**src/rtl/vx_tcu_drl_term_accum_pkg.sv**
```systemverilog
// Shared constants and types for the TCU DRL term accumulator (format IDs, term layout,
// accumulator width helper).
package vx_tcu_drl_term_accum_pkg;

  localparam logic [3:0] TCU_FP32_ID = 4'd0;
  localparam logic [3:0] TCU_FP16_ID = 4'd1;
  localparam logic [3:0] TCU_BF16_ID = 4'd2;
  localparam logic [3:0] TCU_I8_ID   = 4'd9;
  localparam logic [3:0] TCU_U8_ID   = 4'd10;

  localparam int TCU_DRL_GW = 3;

  typedef struct packed {
    logic        sign;
    logic [23:0] mag;
  } tcu_drl_term_t;

  typedef struct packed {
    logic is_nan;
    logic is_inf;
    logic sign;
  } fedp_class_t;

  // Aligned magnitude + guard bits, growth for tck+1 addends, and a sign bit.
  function automatic int tcu_drl_acc_w(input int tck, input int gw);
    return 24 + gw + $clog2(tck + 1) + 1;
  endfunction

endpackage

```
**src/rtl/vx_tcu_drl_norm_round.sv**
```systemverilog
// Final-stage combinational normalize/round/pack of the signed accumulator into fp32.
// Rounding is RNE when TCU_DRL_RNE_EN is defined, truncation otherwise.
module vx_tcu_drl_norm_round
  import vx_tcu_drl_term_accum_pkg::*;
#(
  parameter int AW = 31,
  parameter int GW = 3
) (
  input  logic [AW-1:0] acc,
  input  logic [7:0]    max_exp,
  input  fedp_class_t   spc,
  output logic [31:0]   result
);

  logic          sign;
  logic [AW-1:0] mag;
  logic [AW-1:0] norm;
  logic [7:0]    lead;
  logic [22:0]   mant;
  int            exp_pre;
  int            exp_fin;
`ifdef TCU_DRL_RNE_EN
  logic          guard;
  logic          rs;
  logic [23:0]   mant_inc;
`else
  logic          unused_low;
`endif

  always_comb begin
    sign = acc[AW-1];
    mag  = sign ? (~acc + 1'b1) : acc;
    lead = '0;
    for (int i = 0; i < AW; i++) begin
      if (mag[i]) lead = 8'(i);
    end
    // Leading one moves to the top bit; the hidden one is dropped from the mantissa.
    norm    = mag << (AW - 1 - int'(lead));
    mant    = norm[AW-2 -: 23];
    exp_pre = int'(max_exp) + int'(lead) - (22 + GW);
    exp_fin = exp_pre;
`ifdef TCU_DRL_RNE_EN
    guard    = norm[AW-25];
    rs       = |norm[AW-26:0];
    mant_inc = {1'b0, mant} + 24'(guard & (rs | mant[0]));
    if (mant_inc[23]) exp_fin = exp_pre + 1;
    mant     = mant_inc[22:0];
`else
    unused_low = ^norm[AW-25:0];
`endif
    if (spc.is_nan)          result = 32'h7FC0_0000;
    else if (spc.is_inf)     result = {spc.sign, 8'hFF, 23'h0};
    else if (mag == '0)      result = 32'h0;
    else if (exp_pre <= 0)   result = {sign, 31'h0};
    else if (exp_fin >= 255) result = {sign, 8'hFF, 23'h0};
    else                     result = {sign, exp_fin[7:0], mant};
  end

endmodule

```
**src/rtl/vx_tcu_drl_term_accum.sv**
```systemverilog
// TCU DRL term accumulator: align (S0), reduce (S1), normalize/round (S2), elastic valid/ready.
// Float rounding mode selected by TCU_DRL_RNE_EN (RNE when defined, truncation otherwise).
module vx_tcu_drl_term_accum
  import vx_tcu_drl_term_accum_pkg::*;
#(
  parameter int N   = 2,
  parameter int TCK = 2 * N,
  parameter int GW  = TCU_DRL_GW
) (
  input  logic                clk,
  input  logic                reset,
  input  logic                in_valid,
  output logic                in_ready,
  input  logic [3:0]          fmt_s,
  input  logic [TCK:0][24:0]  y,
  input  logic [TCK:0][7:0]   align_sh,
  input  logic [7:0]          max_exp,
  input  logic                spc_nan,
  input  logic                spc_inf,
  input  logic                spc_sign,
  output logic                out_valid,
  input  logic                out_ready,
  output logic [31:0]         result,
  output logic [3:0]          out_fmt
);

  localparam int NT = TCK + 1;
  localparam int AW = tcu_drl_acc_w(TCK, GW);
  localparam int PW = 24 + GW;
  localparam int SW = (AW > 32) ? AW : 32;

  // Float: guard-extend, right shift with sticky, then negate. Int: sign-extend.
  function automatic logic [SW-1:0] align_term(input tcu_drl_term_t t, input logic [7:0] sh,
                                               input logic is_int);
    logic [PW-1:0] placed;
    logic [PW-1:0] shifted;
    logic [PW-1:0] lost;
    logic [SW-1:0] ext;
    if (is_int) return {{(SW-25){t.sign}}, t};
    placed = {t.mag, {GW{1'b0}}};
    if (sh >= 8'(PW)) begin
      shifted = {{(PW-1){1'b0}}, |t.mag};
    end else begin
      lost    = placed & ~({PW{1'b1}} << sh);
      shifted = (placed >> sh) | PW'(|lost);
    end
    ext = SW'(shifted);
    return t.sign ? (~ext + 1'b1) : ext;
  endfunction

  // Handshake: a stage loads whenever the stage after it is empty or draining this cycle;
  // in_ready and every stage enable chain combinationally back from out_ready.
  logic ready0, ready1, ready2;
  logic v0_q, v0_d, v1_q, v1_d, v2_q, v2_d;
  logic [SW-1:0] term_q [NT];
  logic [SW-1:0] term_d [NT];
  logic [SW-1:0] term_sum;
  logic [SW-1:0] sum1_q, sum1_d;
  logic [3:0]    fmt0_q, fmt0_d, fmt1_q, fmt1_d, fmt2_q, fmt2_d;
  logic [7:0]    exp0_q, exp0_d, exp1_q, exp1_d;
  fedp_class_t   spc0_q, spc0_d, spc1_q, spc1_d;
  logic [31:0]   res2_q, res2_d;
  logic [31:0]   float_res;

  assign ready2 = !v2_q || out_ready;
  assign ready1 = !v1_q || ready2;
  assign ready0 = !v0_q || ready1;

  always_comb begin
    v0_d = v0_q;  fmt0_d = fmt0_q;  exp0_d = exp0_q;  spc0_d = spc0_q;  term_d = term_q;
    v1_d = v1_q;  fmt1_d = fmt1_q;  exp1_d = exp1_q;  spc1_d = spc1_q;  sum1_d = sum1_q;
    v2_d = v2_q;  fmt2_d = fmt2_q;  res2_d = res2_q;
    term_sum = '0;
    for (int i = 0; i < NT; i++) term_sum = term_sum + term_q[i];

    if (ready0) begin
      v0_d = in_valid;
      if (in_valid) begin
        fmt0_d = fmt_s;
        exp0_d = max_exp;
        spc0_d = {spc_nan, spc_inf, spc_sign};
        for (int i = 0; i < NT; i++) term_d[i] = align_term(y[i], align_sh[i], fmt_s[3]);
      end
    end
    if (ready1) begin
      v1_d = v0_q;
      if (v0_q) begin
        fmt1_d = fmt0_q;
        exp1_d = exp0_q;
        spc1_d = spc0_q;
        sum1_d = term_sum;
      end
    end
    if (ready2) begin
      v2_d = v1_q;
      if (v1_q) begin
        fmt2_d = fmt1_q;
        res2_d = fmt1_q[3] ? sum1_q[31:0] : float_res;
      end
    end
  end

  vx_tcu_drl_norm_round #(.AW(AW), .GW(GW)) u_norm_round (
    .acc     (sum1_q[AW-1:0]),
    .max_exp (exp1_q),
    .spc     (spc1_q),
    .result  (float_res)
  );

  always_ff @(posedge clk) begin
    if (!reset) begin
      v0_q   <= 1'b0;
      v1_q   <= 1'b0;
      v2_q   <= 1'b0;
      fmt2_q <= '0;
      res2_q <= '0;
    end else begin
      v0_q   <= v0_d;
      v1_q   <= v1_d;
      v2_q   <= v2_d;
      fmt2_q <= fmt2_d;
      res2_q <= res2_d;
    end
  end

  // Intermediate payload needs no reset; its valid bit qualifies it.
  always_ff @(posedge clk) begin
    term_q <= term_d;
    fmt0_q <= fmt0_d;
    exp0_q <= exp0_d;
    spc0_q <= spc0_d;
    sum1_q <= sum1_d;
    fmt1_q <= fmt1_d;
    exp1_q <= exp1_d;
    spc1_q <= spc1_d;
  end

  assign in_ready  = ready0;
  assign out_valid = v2_q;
  assign result    = res2_q;
  assign out_fmt   = fmt2_q;

endmodule

```
**config.mk**
```make
export PLATFORM = ihp-sg13g2
export DESIGN_NAME = vx_tcu_drl_term_accum
export DESIGN_NICKNAME = d
export VERILOG_FILES = /design/src/rtl/vx_tcu_drl_term_accum_pkg.sv /design/src/rtl/vx_tcu_drl_norm_round.sv /design/src/rtl/vx_tcu_drl_term_accum.sv
export SDC_FILE = /design/constraint.sdc
export NUM_CORES = 2
export LEC_CHECK = 0
export BUFFER_PORTS_ARGS = -buffer_cell sg13g2_buf_2
export CAP_MARGIN = 20
export CORE_ASPECT_RATIO = 0.5
export CORE_MARGIN = 20
export CORE_UTILIZATION = 30
export CTS_BUF_LIST = sg13g2_buf_2
export DETAILED_ROUTE_END_ITERATION = 8
export SYNTH_ARGS = -nofsm -noshare
export SYNTH_HDL_FRONTEND = slang
export SYNTH_SLANG_ARGS = --single-unit
```
**constraint.sdc**
```tcl
create_clock -name clk -period 3.85 [get_ports clk]
set_input_delay 0.385 -clock clk [delete_from_list [all_inputs] [get_ports clk]]
set_output_delay 0.385 -clock clk [all_outputs]
set_load 0.005 [all_outputs]
```
**ihp-sg13g2_excerpts/config.mk**
```make
# Some lines of ihp-sg13g2/config.mk
# A value set with ?= is a default, which the design's own settings replace.
export DONT_USE_CELLS += \
sg13g2_lgcp_1 \
sg13g2_sighold \
sg13g2_slgcp_1 \
sg13g2_dfrbp_2
export MIN_ROUTING_LAYER    ?= Metal2
export MAX_ROUTING_LAYER    ?= Metal5
```
**ihp-sg13g2_excerpts/tech.lef**
```lef
# Some lines of ihp-sg13g2/lef/sg13g2_tech.lef
LAYER Metal2
  TYPE ROUTING ;
  DIRECTION VERTICAL ;
  PITCH 0.48 ;
  WIDTH 0.20 ;
END Metal2
LAYER Metal3
  TYPE ROUTING ;
  DIRECTION HORIZONTAL ;
  PITCH 0.42 ;
  WIDTH 0.20 ;
END Metal3
LAYER Metal4
  TYPE ROUTING ;
  DIRECTION VERTICAL ;
  PITCH 0.48 ;
  WIDTH 0.20 ;
END Metal4
LAYER Metal5
  TYPE ROUTING ;
  DIRECTION HORIZONTAL ;
  PITCH 0.42 ;
  WIDTH 0.20 ;
END Metal5
# Some lines of ihp-sg13g2/lef/sg13g2_stdcell.lef
SITE CoreSite
  CLASS CORE ;
  SIZE 0.48 BY 3.78 ;
END CoreSite
```
**ihp-sg13g2_excerpts/setRC.tcl**
```tcl
# Some lines of ihp-sg13g2/setRC.tcl
# Resistance in kohm and capacitance in pF, per um of wire. Final timing uses extracted values instead.
set_layer_rc -layer Metal2 -resistance 2.53519E-03 -capacitance 1.69121E-04
set_layer_rc -layer Metal3 -resistance 1.54329E-03 -capacitance 1.82832E-04
set_layer_rc -layer Metal4 -resistance 6.31424E-04 -capacitance 1.66454E-04
set_layer_rc -layer Metal5 -resistance 6.84051E-04 -capacitance 8.57431E-05
set_wire_rc -signal -resistance 2.07259E-03 -capacitance 1.73072E-04
set_wire_rc -clock -resistance 2.48603E-03 -capacitance 1.44812E-04
```
**ihp-sg13g2_excerpts/cells.lib**
```liberty
/* Excerpt of the cell library that the flow read, with its values unchanged. It holds, for a
   selection of cell families, the type with the most total area after synthesis. Some cells of the
   worst setup path after layout are included. Delay tables are given for some arcs of that path,
   cut to the rows and columns near its slews and loads. Where several tables fit an arc's edges,
   the slowest sets its delay; tables that set no delay on this path are left out. Other cells,
   attributes and tables are omitted. */
/* ihp-sg13g2/lib/sg13g2_stdcell_typ_1p20V_25C.lib */
library (sg13g2_stdcell_typ_1p20V_25C) {
  delay_model : table_lookup;
  capacitive_load_unit (1,pf);
  leakage_power_unit : "1pW";
  time_unit : "1ns";
  voltage_unit : "1V";
  nom_temperature : 25;
  nom_voltage : 1.2;
  operating_conditions (sg13g2_stdcell_typ_1p20V_25C) {
    process : 1;
    temperature : 25;
    voltage : 1.2;
  }
  lu_table_template (TIMING_DELAY_7x7ds1) {
    variable_1 : input_net_transition;
    variable_2 : total_output_net_capacitance;
  }
  cell (sg13g2_a21o_1) {
    area : 12.7008;
    pin (X) {
      direction : "output";
      function : "((A1*A2)+B1)";
      timing () {
        related_pin : "B1";
        timing_sense : positive_unate;
        timing_type : combinational;
        when : "(A1 * !A2)";
        cell_rise (TIMING_DELAY_7x7ds1) {
          index_1 ("0.0966, 0.174");
          index_2 ("0.001, 0.0234");
          values ( \
            "0.0869486, 0.154797", \
            "0.1082, 0.178382" \
          );
        }
      }
    }
    pin (A1) {
      direction : "input";
      capacitance : 0.00271758;
    }
    pin (A2) {
      direction : "input";
      capacitance : 0.00280734;
    }
    pin (B1) {
      direction : "input";
      capacitance : 0.00263163;
    }
  }
  cell (sg13g2_buf_2) {
    area : 9.072;
    pin (X) {
      direction : "output";
      function : "A";
      timing () {
        related_pin : "A";
        timing_sense : positive_unate;
        timing_type : combinational;
        cell_fall (TIMING_DELAY_7x7ds1) {
          index_1 ("0.0966, 0.174");
          index_2 ("0.001, 0.0468");
          values ( \
            "0.0973287, 0.160149", \
            "0.121182, 0.185907" \
          );
        }
      }
    }
    pin (A) {
      direction : "input";
      capacitance : 0.00261926;
    }
  }
  cell (sg13g2_dfrbpq_1) {
    area : 48.9888;
    cell_leakage_power : 510.516;
    pin (Q) {
      direction : "output";
      function : "IQ";
      timing () {
        related_pin : "CLK";
        timing_sense : non_unate;
        timing_type : rising_edge;
        cell_fall (TIMING_DELAY_7x7ds1) {
          index_1 ("0.0186, 0.0966");
          index_2 ("0.001, 0.0234, 0.039");
          values ( \
            "0.154285, 0.209118, 0.243731", \
            "0.191894, 0.246853, 0.281603" \
          );
        }
      }
    }
    pin (CLK) {
      direction : "input";
      capacitance : 0.00276968;
    }
    pin (D) {
      direction : "input";
      capacitance : 0.00141962;
    }
    pin (RESET_B) {
      direction : "input";
      capacitance : 0.00508666;
    }
    ff (IQ,IQN) {
      clear : "RESET_B'";
      clocked_on : "CLK";
      next_state : "D";
    }
  }
  cell (sg13g2_mux2_1) {
    area : 18.144;
    cell_leakage_power : 246.339;
    pin (X) {
      direction : "output";
      function : "(!S*A0)+(S*A1)";
    }
    pin (A0) {
      direction : "input";
      capacitance : 0.00278055;
    }
    pin (A1) {
      direction : "input";
      capacitance : 0.00288461;
    }
    pin (S) {
      direction : "input";
      capacitance : 0.00505031;
    }
  }
  cell (sg13g2_nand2_1) {
    area : 7.2576;
    cell_leakage_power : 81.2456;
    pin (Y) {
      direction : "output";
      function : "!(A*B)";
    }
    pin (A) {
      direction : "input";
      capacitance : 0.00288593;
    }
    pin (B) {
      direction : "input";
      capacitance : 0.00297812;
    }
  }
  cell (sg13g2_nand4_1) {
    area : 10.8864;
    pin (Y) {
      direction : "output";
      function : "!(A*B*C*D)";
      timing () {
        related_pin : "D";
        timing_sense : negative_unate;
        timing_type : combinational;
        cell_fall (TIMING_DELAY_7x7ds1) {
          index_1 ("0.0186, 0.0966");
          index_2 ("0.001, 0.0234, 0.039");
          values ( \
            "0.0829563, 0.26089, 0.383439", \
            "0.108794, 0.289985, 0.412895" \
          );
        }
      }
    }
    pin (A) {
      direction : "input";
      capacitance : 0.00287103;
    }
    pin (B) {
      direction : "input";
      capacitance : 0.00301034;
    }
    pin (C) {
      direction : "input";
      capacitance : 0.00302907;
    }
    pin (D) {
      direction : "input";
      capacitance : 0.00299934;
    }
  }
  cell (sg13g2_nor3_2) {
    area : 16.3296;
    pin (Y) {
      direction : "output";
      function : "!(A+B+C)";
      timing () {
        related_pin : "C";
        timing_sense : negative_unate;
        timing_type : combinational;
        cell_rise (TIMING_DELAY_7x7ds1) {
          index_1 ("0.0186, 0.0966");
          index_2 ("0.001, 0.0468");
          values ( \
            "0.0462979, 0.253526", \
            "0.0695274, 0.282839" \
          );
        }
      }
    }
    pin (A) {
      direction : "input";
      capacitance : 0.00575969;
    }
    pin (B) {
      direction : "input";
      capacitance : 0.0057518;
    }
    pin (C) {
      direction : "input";
      capacitance : 0.00557185;
    }
  }
  cell (sg13g2_o21ai_1) {
    area : 9.072;
    cell_leakage_power : 126.64;
    pin (Y) {
      direction : "output";
      function : "!((A1+A2)*B1)";
      timing () {
        related_pin : "A2";
        timing_sense : negative_unate;
        timing_type : combinational;
        cell_rise (TIMING_DELAY_7x7ds1) {
          index_1 ("0.0186, 0.0966");
          index_2 ("0.001, 0.0234, 0.039");
          values ( \
            "0.0584838, 0.216364, 0.323736", \
            "0.0878974, 0.251992, 0.359716" \
          );
        }
      }
    }
    pin (A1) {
      direction : "input";
      capacitance : 0.00337155;
    }
    pin (A2) {
      direction : "input";
      capacitance : 0.0033406;
    }
    pin (B1) {
      direction : "input";
      capacitance : 0.00320963;
    }
  }
}
```
## Cells and area after synthesis, for the excerpt's cell types

Cells by type:

| cell | count | area of all instances (µm²) |
|---|---|---|
| dfrbpq_1 | 241 | 11806.3 |
| o21ai_1 | 586 | 5316.2 |
| mux2_1 | 280 | 5080.3 |
| nand2_1 | 619 | 4492.5 |
| buf_2 | 149 | 1351.7 |
| a21o_1 | 89 | 1130.4 |
| nand4_1 | 49 | 533.4 |
| nor3_2 | 5 | 81.6 |
| types not in the excerpt (32) | 2894 | 29922.2 |
| all cells | 4912 | 59714.7 |

## Worst setup path after layout, arc by arc

With extracted wires. A load is pins plus wire; the timer also models wire resistance, so a delay can differ from the table's value at that load.

| start of the path | value |
|---|---|
| path type | register to register |
| launch clock arrival | 0.5233 ns |

Arc by arc:

| cell | pins | edge in and out | input wire delay (ns) | slew at the input (ns) | output load (pF) | arc delay (ns) |
|---|---|---|---|---|---|---|
| dfrbpq_1 | CLK -> Q | rise -> fall | 0.0000 | 0.0565 | 0.0191 | 0.2168 |
| or4_1 | A -> X | fall -> fall | 0.0002 | 0.0664 | 0.0112 | 0.2420 |
| nor3_2 | C -> Y | fall -> rise | 0.0001 | 0.0671 | 0.0130 | 0.1161 |
| nand4_1 | B -> Y | rise -> fall | 0.0001 | 0.1182 | 0.0051 | 0.1369 |
| buf_2 | A -> X | fall -> fall | 0.0000 | 0.1007 | 0.0172 | 0.1207 |
| nor2b_2 | A -> Y | fall -> rise | 0.0004 | 0.0402 | 0.0226 | 0.1024 |
| nand2_2 | A -> Y | rise -> fall | 0.0002 | 0.1096 | 0.0202 | 0.1030 |
| o21ai_1 | A2 -> Y | fall -> rise | 0.0002 | 0.0829 | 0.0066 | 0.1233 |
| xnor2_1 | A -> Y | rise -> rise | 0.0001 | 0.1048 | 0.0115 | 0.1481 |
| nand4_1 | C -> Y | rise -> fall | 0.0001 | 0.1294 | 0.0079 | 0.1699 |
| a221oi_1 | C1 -> Y | fall -> rise | 0.0001 | 0.1274 | 0.0047 | 0.1263 |
| a221oi_1 | C1 -> Y | rise -> fall | 0.0000 | 0.1274 | 0.0180 | 0.1174 |
| a221oi_1 | A2 -> Y | fall -> rise | 0.0004 | 0.1545 | 0.0152 | 0.2926 |
| nor4_2 | D -> Y | rise -> fall | 0.0002 | 0.2494 | 0.0081 | 0.0849 |
| nor4_2 | B -> Y | fall -> rise | 0.0001 | 0.0672 | 0.0170 | 0.2187 |
| mux2_1 | S -> X | rise -> fall | 0.0002 | 0.1992 | 0.0039 | 0.2068 |
| a22oi_1 | A2 -> Y | fall -> rise | 0.0000 | 0.0382 | 0.0096 | 0.1192 |
| or4_2 | B -> X | rise -> rise | 0.0001 | 0.1176 | 0.0094 | 0.1432 |
| nor2b_2 | B_N -> Y | rise -> rise | 0.0001 | 0.0368 | 0.0084 | 0.1094 |
| nand4_1 | D -> Y | rise -> fall | 0.0001 | 0.0680 | 0.0119 | 0.1867 |
| buf_4 | A -> X | fall -> fall | 0.0002 | 0.2279 | 0.0288 | 0.1573 |
| buf_1 | A -> X | fall -> fall | 0.0000 | 0.0430 | 0.0065 | 0.0767 |
| a221oi_1 | C1 -> Y | fall -> rise | 0.0001 | 0.0301 | 0.0051 | 0.0955 |
| a21o_1 | B1 -> X | rise -> rise | 0.0001 | 0.1311 | 0.0036 | 0.1043 |

| end of the path | value |
|---|---|
| arrival time | 4.0445 ns |
| required time | 4.2629 ns |
| path slack | 0.2184 ns |

==> out/results.txt <==
critical path required time: 4.26 ns
Layout area overhead: 3.27%
Peak supply drop: 5840 µV
Worst Setup Start Kind: flip-flop
Post-Layout Cell Count: 5,230
CTS HTree Levels: 3
total number of vias: 33,200
WL final: 152 mm
CP peak stage delay: 0.29 ns
io pins: 222
wire length on Metal2: 71.7 mm
Max clock buf depth: 3
combinational share of power: 0.611
Yosys cell types: 40
slowest cell on the critical path: a221oi_1
vias in the first global route: 32,200
WL/cell: 29.0 µm
TritonCTS clock tree: built
WP data arrival: 4.04 ns
Routed Antenna Nets: 0
die footprint: 239,000 µm²
worst hold-check path type: in2reg
sum of negative setup slack: 0 ns
Final Hold Vio Count: 0
worst-path cell chain: or4_1 -> nor3_2 -> nand4_1 -> buf_2 -> nor2b_2 -> nand2_2 -> o21ai_1 -> xnor2_1 -> nand4_1 -> a221oi_1 -> a221oi_1 -> a221oi_1 -> nor4_2 -> nor4_2 -> mux2_1 -> a22oi_1 -> or4_2 -> nor2b_2 -> nand4_1 -> buf_4 -> buf_1 -> a221oi_1 -> a21o_1
Placer Congestion: 0.518
Avg Cell Area, Syn: 12.2 µm²
total grt overflow: 0
Iter 0 DRT Violations: 2,129
Vias/cell: 6.35
crit path kind: reg2reg
Hold Slack: 0.130 ns
Yosys warnings: 1
Period minus WS final: 3.63 ns
clock transition at the registers of the reported paths: 0.06 ns
largest net degree at the start of global routing: 9
First-pass DRT Iterations: 5
outcome: finished clean
Sw Ratio: 0.426
fin nets: 5,385
Port Buffer Count: 221
fin. max-slew vios: 0
max-cap viol count: 0
max-fanout violation count: 0
fill count: 13,500
maximum fanout along the worst path: 7
CP dominant cell by count: a221oi_1
Setup crit end kind: flip-flop
initial antenna violation count: 1
Metal3 Routed Length: 72.1 mm
HPWL after detailed placement: 127 mm
Yosys reg bits: 241
clock latency on the worst-skew pair: 0.54 ns
sequential share of power: 0.310
DIE HEIGHT: 355 µm
P_leak: 8510 nW
core box area: 195,000 µm²
global-route wire length before repair: 224 mm
total clock sinks: 241
post-place setup slack: 0.135 ns
Psw: 5.75 mW
max_slew headroom: 0.768
sequential fraction of the synthesis area: 0.198
Final Cycle Share: 0.943
Worst Path Buf+Inv: 3
mapped cell area: 59,700 µm²
internal power: 7.73 mW
share of cells above drive strength 1: 0.0759
Num CTS Buffers: 65
Least-Margin Pin Slew: 0.582 ns
Setup-failing EPs final: 0
Std-Cell Rows: 82
setup slack after layout: 0.218 ns
Total GRT Usage: 0.0781
Initial Utilization: 0.305
dpl cells: 5,081
ANT cells: 0
Routed Metal4 length: 7.87 mm
fmax: 275 MHz
clk root buf: buf_2
Crit path max-delay family: simple AND/OR/NAND/NOR gates
final clock skew: 0.0463 ns
drt drc: 0
Clk pwr share: 0.079
P per Cell Area: 219 nW/µm²
die width: 671 µm
cell count after synthesis: 4,912
# Taps: 0
==> power groups by stage <==
stage | clock network [mW] | logic (mW) | registers, mW
after global routing | 1.20 | 9.04 | 4.22
after global placement | 0 | 7.95 | 4.22
after CTS | 1.07 | 8.01 | 4.18
final | 1.07 | 8.24 | 4.18
after floorplan | 0 | 6.73 | 3.98
after detailed placement | 0 | 7.99 | 4.24
==> layout by cell type (no fill, tap or decap), types with 92 or more instances in the layout <==
master      n
nor2_1    452
a21oi_1   402
tiehi     241
buf_2     328
xnor2_1   249
dfrbpq_1  235
and2_1    141
buf_1     417
o21ai_1   586
nand3_1   135
xor2_1     92
nand2b_1  104
nand2_1   619
mux2_1    280
inv_1     169
==> what timing repair did <==
item | in CTS | in global routing
resized for setup | 0 | 29
setup buffers | 0 | 37
setup endpoints to repair | 0 | 35
hold endpoints to repair | 4 | 13
hold buffers | 4 | 12
==> registers in the layout, indices dropped and copies added, names as in the netlist <==
| name | flops |
|---|---|
| v0_q | 1 |
| fmt1_q | 4 |
| spc0_q | 3 |
| exp1_q | 8 |
| sum1_q | 32 |
| v1_q | 1 |
| exp0_q | 8 |
| spc1_q | 3 |
| out_valid | 1 |
| out_fmt | 4 |
| fmt0_q | 4 |
| term_q | 140 |
| result | 32 |
==> path summary, 6_finish.rpt <==
check	endpoint	startpoint	cells past startpoint	slack, ns
worst max-delay path	result[10]	sum1_q[1]	23	0.22
worst min register to register	exp1_q[1]	exp0_q[1]	2	0.29
worst min-delay path	term_q[1]	y[101]	3	0.13
worst max register to register	result[10]	sum1_q[1]	23	0.22
==> per-stage QoR <==
step | power, mW | instance area, µm² | utilization
final | 13.5 | 61700 | 0.315
after global routing | 14.5 | 61700 | 0.315
after CTS | 13.3 | 61100 | 0.312
after detailed placement | 12.2 | 60200 | 0.308
after global placement | 12.2 | 60200 | 0.308
after floorplan | 10.7 | 61500 | -
==> logic make-up after synthesis <==
group,Yosys count,synth area share
buf+inv,874,0.122
compound gates,1215,0.198
other cells,1,0.000122
simple gates,1888,0.268
flops,241,0.198
xor+xnor,341,0.0829
mux,352,0.131
==> cell usage after synthesis (all sizes together) <==
master	count	area (µm²)
a221oi	62	900
nand2b	106	967
nor3	74	708
and2	141	1280
a21o	89	1130
nand2	622	4530
nand3	135	1220
tiehi	1	7.26
nand4	49	533
inv	152	840
buf	722	6440
dfrbpq	241	11800
mux4	72	2740
nor2b	48	446
nor4	60	784
xor2	92	1340
or3	26	330
o21ai	586	5320
and3	51	648
mux2	280	5080
xnor2	249	3610
and4	7	102
a22oi	71	770
nand3b	14	178
or2	81	735
nor2	458	3330
a21oi	407	3700
or4	16	234
==> routing by layer <==
| metal | up-vias | track usage | share of wire |
|---|---|---|---|
| Metal2 | 15200 | 0.174 | 0.47 |
| Metal3 | 918 | 0.138 | 0.47 |
| Metal1 | 17100 | - | - |
| Metal5 | - | 0 | 0.00084 |
| Metal4 | 21 | 0.00469 | 0.052 |
==> layout make-up <==
cell class,count,area (µm²),area share
Timing Repair Buffer,704,5810,0.0942
Clock buffer,65,590,0.00956
Tie cell,241,1750,0.0284
Sequential cell,241,11800,0.192
Multi-Input combinational cell,3796,40700,0.660
Inverter,152,840,0.0136
Clock inverter,31,185,0.00300
==> tightest hold or removal path: stages <==
cell     delay, ns
buf_2         0.09
a21oi_1       0.08
o21ai_1       0.05
(Power assumes the default switching activity.)
